==> config.mk <==
export PLATFORM = ihp-sg13g2
export DESIGN_NAME = bus_mn
export DESIGN_NICKNAME = d
export VERILOG_FILES = /design/src/rtl/bus_pkg.sv /design/src/rtl/bus_rr_arbiter.sv /design/src/rtl/bus_mn.sv
export SDC_FILE = /design/constraint.sdc
export NUM_CORES = 1
export LEC_CHECK = 0
export ABC_AREA = 1
export BUFFER_PORTS_ARGS = -buffer_cell sg13g2_buf_4
export CORE_UTILIZATION = 29
export DETAILED_ROUTE_END_ITERATION = 6
export GPL_ROUTABILITY_DRIVEN = 0
export PLACE_DENSITY = 0.82
export SETUP_SLACK_MARGIN = 0.2
export SLEW_MARGIN = 20
export SYNTH_ARGS = -nofsm -noshare
export SYNTH_HDL_FRONTEND = slang
export SYNTH_SLANG_ARGS = --single-unit
==> constraint.sdc <==
create_clock -name clk -period 0.8 [get_ports clk]
set_input_delay 0.12 -clock clk [delete_from_list [all_inputs] [get_ports clk]]
set_output_delay 0.12 -clock clk [all_outputs]
set_load 0.01 [all_outputs]
==> src/rtl/bus_pkg.sv <==
// Shared definitions for the multi-master bus: default widths, default slave map
// and the one-hot to index helper used by the arbiter.
package bus_pkg;

    localparam int BUS_ADDR_W = 16;
    localparam int BUS_DATA_W = 64;

    localparam logic [15:0] MEM_BASE  = 16'h0000;
    localparam logic [15:0] MEM_MASK  = 16'hF800;
    localparam logic [15:0] FACT_BASE = 16'h7000;
    localparam logic [15:0] FACT_MASK = 16'hFFE0;

    // OR-reduction encoder; only meaningful for a one-hot (or zero) input.
    function automatic logic [2:0] onehot_to_idx(input logic [7:0] onehot);
        logic [2:0] idx;
        idx = '0;
        for (int i = 0; i < 8; i++) begin
            if (onehot[i]) idx = idx | 3'(i);
        end
        return idx;
    endfunction

endpackage

==> src/rtl/bus_rr_arbiter.sv <==
// Registered round-robin arbiter with bus lock: the owner keeps the grant until it
// drops its request, then the next requester after it is granted on the same edge.
//
//   state     | meaning
//   ----------+-------------------------------------------------------------
//   ST_IDLE   | grant_q == 0; first requester after last_q wins next edge
//   ST_OWNED  | grant_q one-hot; held while owner requests, else hand over
module bus_rr_arbiter
    import bus_pkg::*;
#(
    parameter int N_MASTER = 2
) (
    input  logic                clk,
    input  logic                reset_n,
    input  logic [N_MASTER-1:0] req_i,
    output logic [N_MASTER-1:0] grant_o
);

    localparam int LW = (N_MASTER > 1) ? $clog2(N_MASTER) : 1;

    localparam logic [0:0] ST_IDLE  = 1'b0;
    localparam logic [0:0] ST_OWNED = 1'b1;

    logic [N_MASTER-1:0] grant_q, grant_d;
    logic [LW-1:0]       last_q, last_d;
    logic [0:0]          state;
    logic [LW-1:0]       owner;
    logic [LW-1:0]       base;
    logic [LW-1:0]       ix;
    logic [LW-1:0]       cand;
    logic                found;

    assign state = (grant_q == '0) ? ST_IDLE : ST_OWNED;
    assign owner = LW'(onehot_to_idx(8'(grant_q)));

    // Search starts after the previous owner, or after the current owner on release.
    always_comb begin
        base  = (state == ST_IDLE) ? last_q : owner;
        found = 1'b0;
        cand  = '0;
        ix    = '0;
        for (int off = 1; off <= N_MASTER; off++) begin
            ix = LW'((int'(base) + off) % N_MASTER);
            if (!found && req_i[ix]) begin
                found = 1'b1;
                cand  = ix;
            end
        end
    end

    always_comb begin
        grant_d = grant_q;
        last_d  = last_q;
        case (state)
            ST_IDLE: begin
                if (found) begin
                    grant_d       = '0;
                    grant_d[cand] = 1'b1;
                end
            end
            ST_OWNED: begin
                if (!req_i[owner]) begin
                    grant_d = '0;
                    if (found) grant_d[cand] = 1'b1;
                    last_d = owner;
                end
            end
            default: begin
                grant_d = '0;
            end
        endcase
    end

    always_ff @(posedge clk or negedge reset_n) begin
        if (!reset_n) begin
            grant_q <= '0;
            last_q  <= LW'(N_MASTER - 1);
        end else begin
            grant_q <= grant_d;
            last_q  <= last_d;
        end
    end

    assign grant_o = grant_q;

endmodule

==> src/rtl/bus_mn.sv <==
// Multi-master, multi-slave shared bus: round-robin arbitration with lock, base/mask
// address decode with lowest-index priority, registered read return and decode error.
module bus_mn
    import bus_pkg::*;
#(
    parameter int N_MASTER = 2,
    parameter int N_SLAVE  = 2,
    parameter int ADDR_W   = BUS_ADDR_W,
    parameter int DATA_W   = BUS_DATA_W,
    parameter logic [N_SLAVE*ADDR_W-1:0] SLV_BASE = {FACT_BASE, MEM_BASE},
    parameter logic [N_SLAVE*ADDR_W-1:0] SLV_MASK = {FACT_MASK, MEM_MASK}
) (
    input  logic                         clk,
    input  logic                         reset_n,
    input  logic [N_MASTER-1:0]          m_req,
    input  logic [N_MASTER-1:0]          m_wr,
    input  logic [N_MASTER*ADDR_W-1:0]   m_addr,
    input  logic [N_MASTER*DATA_W-1:0]   m_dout,
    output logic [N_MASTER-1:0]          m_grant,
    output logic [DATA_W-1:0]            m_din,
    output logic                         m_err,
    input  logic [N_SLAVE*DATA_W-1:0]    s_dout,
    output logic [N_SLAVE-1:0]           s_sel,
    output logic                         s_wr,
    output logic [ADDR_W-1:0]            s_addr,
    output logic [DATA_W-1:0]            s_din
);

    logic               grant_valid;
    logic [N_SLAVE-1:0] hit;
    logic               hit_taken;
    logic [N_SLAVE-1:0] sel_q;
    logic               err_q, err_d;

    bus_rr_arbiter #(
        .N_MASTER (N_MASTER)
    ) u_arb (
        .clk     (clk),
        .reset_n (reset_n),
        .req_i   (m_req),
        .grant_o (m_grant)
    );

    assign grant_valid = |m_grant;

    // Grant is one-hot, so an AND-OR mux is enough and idles at zero.
    always_comb begin
        s_wr   = 1'b0;
        s_addr = '0;
        s_din  = '0;
        for (int m = 0; m < N_MASTER; m++) begin
            if (m_grant[m]) begin
                s_wr   = s_wr | m_wr[m];
                s_addr = s_addr | m_addr[m*ADDR_W +: ADDR_W];
                s_din  = s_din | m_dout[m*DATA_W +: DATA_W];
            end
        end
    end

    always_comb begin
        for (int i = 0; i < N_SLAVE; i++) begin
            hit[i] = (s_addr & SLV_MASK[i*ADDR_W +: ADDR_W]) == SLV_BASE[i*ADDR_W +: ADDR_W];
        end
    end

    // Overlapping windows resolve to the lowest slave index.
    always_comb begin
        s_sel     = '0;
        hit_taken = 1'b0;
        for (int i = 0; i < N_SLAVE; i++) begin
            if (grant_valid && hit[i] && !hit_taken) begin
                s_sel[i]  = 1'b1;
                hit_taken = 1'b1;
            end
        end
    end

    assign err_d = grant_valid & ~(|hit);

    always_ff @(posedge clk or negedge reset_n) begin
        if (!reset_n) begin
            sel_q <= '0;
            err_q <= 1'b0;
        end else begin
            sel_q <= s_sel;
            err_q <= err_d;
        end
    end

    always_comb begin
        m_din = '0;
        for (int i = 0; i < N_SLAVE; i++) begin
            if (sel_q[i]) m_din = m_din | s_dout[i*DATA_W +: DATA_W];
        end
    end

    assign m_err = err_q;

endmodule

==> metrics <==
DRC Markers 0; H-tree depth 1; NetSw 5.18 mW; Sink Count 6; Core Util, Final 0.952; critical path required time 0.68 ns; Slew headroom 0.914; # rows 31; die area between 20000 and 25000 sq um; vias in the first global route 5198; worst setup path category reg -> out; GR Util All Layers 0.174; CP delay by family, top simple AND/OR/NAND/NOR gates; setup TNS -34.32 ns; cell count after placement 999; fin worst setup slack -0.437 ns; Buf/Inv on CP 2; synthesized cell area 4220 sq um; Area growth syn-to-layout 217%; final count of hold timing violations 0; CP peak stage delay roughly 0.24 ns; RSZ-0062 raised after global routing true; reg2reg setup slack -0.34 ns; P_leak around 290 nW; failing checks setup timing; ant diodes 0; clock tree from TritonCTS done; pin count of the biggest net entering global routing 9; Starting Density 0.300; skew final 0.00547 ns; Reg2Reg Launch Point u_arb.grant_o[0]; clock buffer count from CTS 3; syn_area_per_cell 8.21 sq um; Post-Syn Nets approximately 810; post-route minimum period 1.24 ns; VDD IR max between 15000 and 20000 uV; crit-path max FO 8; status complete, but fails checks; first-pass GRT wire length 45.3 mm; number of DRC markers in iteration 0 around 640; PD cells around 940 nW/um^2; # port buffers 443; synthesized flop and latch total 6; clock transition at the registers of the reported paths 0.04 ns; Die Y 156 um; # hold bufs at CTS 0; Synthesis Warnings 1; Slew @ Worst Pin 0.216 ns; capturing element type of the critical path output port; max-fanout violation count 0; Detailed Routing Iterations Pass 1 5; clock root cell buf_4; drt wl/cell between 30 and 40 um; hold slack final 0.161 ns; Clock Path Buffers 2; clock power share 0.020; Seq pwr share 0.052; core area 14100 sq um; via count 6267; Sw Ratio 0.410; Final ANT Viol Nets 0; HPWL Detailed around 27 mm; Final #Nets between 1000 and 1500; Top Ports 444; Seq/Total Area, Yosys 0.0696; Max-Cap Viols 0; vias per inst 6.00; n_taps 0; period utilization 1.55; CP cell instances buf_8, nand2_2, nand2_2, nand3_1, nor3_2, buf_4; share of cells above drive strength 1 0.659; critical path arrival 1.12 ns; DIE WIDTH 156 um; Unique masters post-synth 20; initial antenna violation count 0; Place WS -0.463 ns; CP max stage cell dfrbpq_2; r2r endpoint u_arb.grant_o[1]; final std cells w/o fill 1044; worst hold-check path type in -> async; total gr overflow 0; Pint 7.46 mW; worst-skew pair later-pin latency 0.17 ns; Combinational Power Share 0.928; Crit path top cell by count nand2_2; Final setup viols between 150 and 200; fmax roughly 810 MHz; synthesized netlist cell count 514; fin. max-slew vios 0; DRT Wirelength 39.5 mm; Worst Reg2Reg Path Length in Cells 10; Startpoint Class flop; top_reg_cell synth dfrbpq_1
## flip-flops by register name, summed over array words and instances, names as in the netlist
signal,flops
u_arb.last_q,1
m_err,1
sel_q,2
u_arb.grant_o,2
## power groups by stage
stage	Clock (mW)	Combinational, mW	Sequential (mW)
4_1_cts	0.229	10.3	0.645
5_1_grt	0.268	12.2	0.664
3_3_place_gp	0	7.35	0.624
3_5_place_dp	0	7.53	0.629
2_1_floorplan	0	3.21	0.605
6_report	0.252	11.7	0.660
## repair_timing
action	CTS	global route
pin swaps	51	23
setup buffers	25	16
setup endpoints to repair	155	155
gates resized for setup	228	71
## worst register-to-register path: cells and delay by family, from the launching register on
kind,cells,stage delay (ns)
buffers and inverters,5,0.45
AND/OR/NAND/NOR,4,0.27
AO/OA/AOI/OAI,1,0.08
flip-flops,1,0.23
## logic make-up after synthesis
kind of cell,count (synthesis),synth area share
simple gates,194,0.357
compound gates,140,0.301
flops,6,0.0696
buf+inv,174,0.273
## cells in the mapped netlist, types with 2 or more instances
cell        n  area [sq um]
nand2_2    17           185
buf_2       7          63.5
o21ai_1   138          1250
nor2_2      2          21.8
buf_1      21           152
inv_1     140           762
nand2_1   160          1160
nor2_1      7          50.8
nand3_1     2          18.1
dfrbpq_1    6           294
a21oi_1     2          18.1
buf_8       3          70.8
buf_16      2          90.7
## per-stage QoR
stage | total power [mW] | area (sq um)
after global routing | 13.1 | 13400
after CTS | 11.1 | 12800
after floorplan | 3.81 | 4400
after detailed placement | 8.16 | 11000
after global placement | 7.97 | 11000
final | 12.6 | 13400
## placed cells by master (no fill, tap or decap), drive strengths merged
| master | instances |
|---|---|
| and2 | 1 |
| nor3 | 1 |
| buf | 563 |
| nor2 | 9 |
| a21oi | 2 |
| nand2 | 177 |
| nand3 | 2 |
| nand3b | 1 |
| nand2b | 1 |
| nor2b | 2 |
| inv | 141 |
| o21ai | 138 |
| dfrbpq | 6 |
## area by class of cell
type,instances,area [sq um]
Clock buffer,4,50.8
Fill cell,266,671
Inverter,141,780
Multi-Input combinational cell,334,3220
Sequential cell,6,301
Timing Repair Buffer,559,9030
## worst max path at each step
stage,depth (start not counted),endpoint,slack [ns],from
6_report,6,s_sel[1],-0.44,u_arb.grant_o[1]
5_1_grt,7,s_sel[1],-0.47,u_arb.grant_o[1]
4_1_cts,8,s_din[57],-0.30,u_arb.grant_o[0]
3_5_place_dp,8,s_din[57],-0.46,u_arb.grant_o[0]
3_3_place_gp,6,s_din[15],-0.14,u_arb.grant_o[0]
2_1_floorplan,7,sel_q[1],-0.08,u_arb.grant_o[0]
## metal layers
metal / track usage / routed length (um) / vias to the layer above
Metal5: 0.00310 / 165 / -
Metal4: 0.0196 / 5070 / 16
Metal3: 0.259 / 15700 / 603
Metal2: 0.436 / 18600 / 3050
Metal1: - / - / 2598
Note: power is estimated with default switching activity, not from simulation.
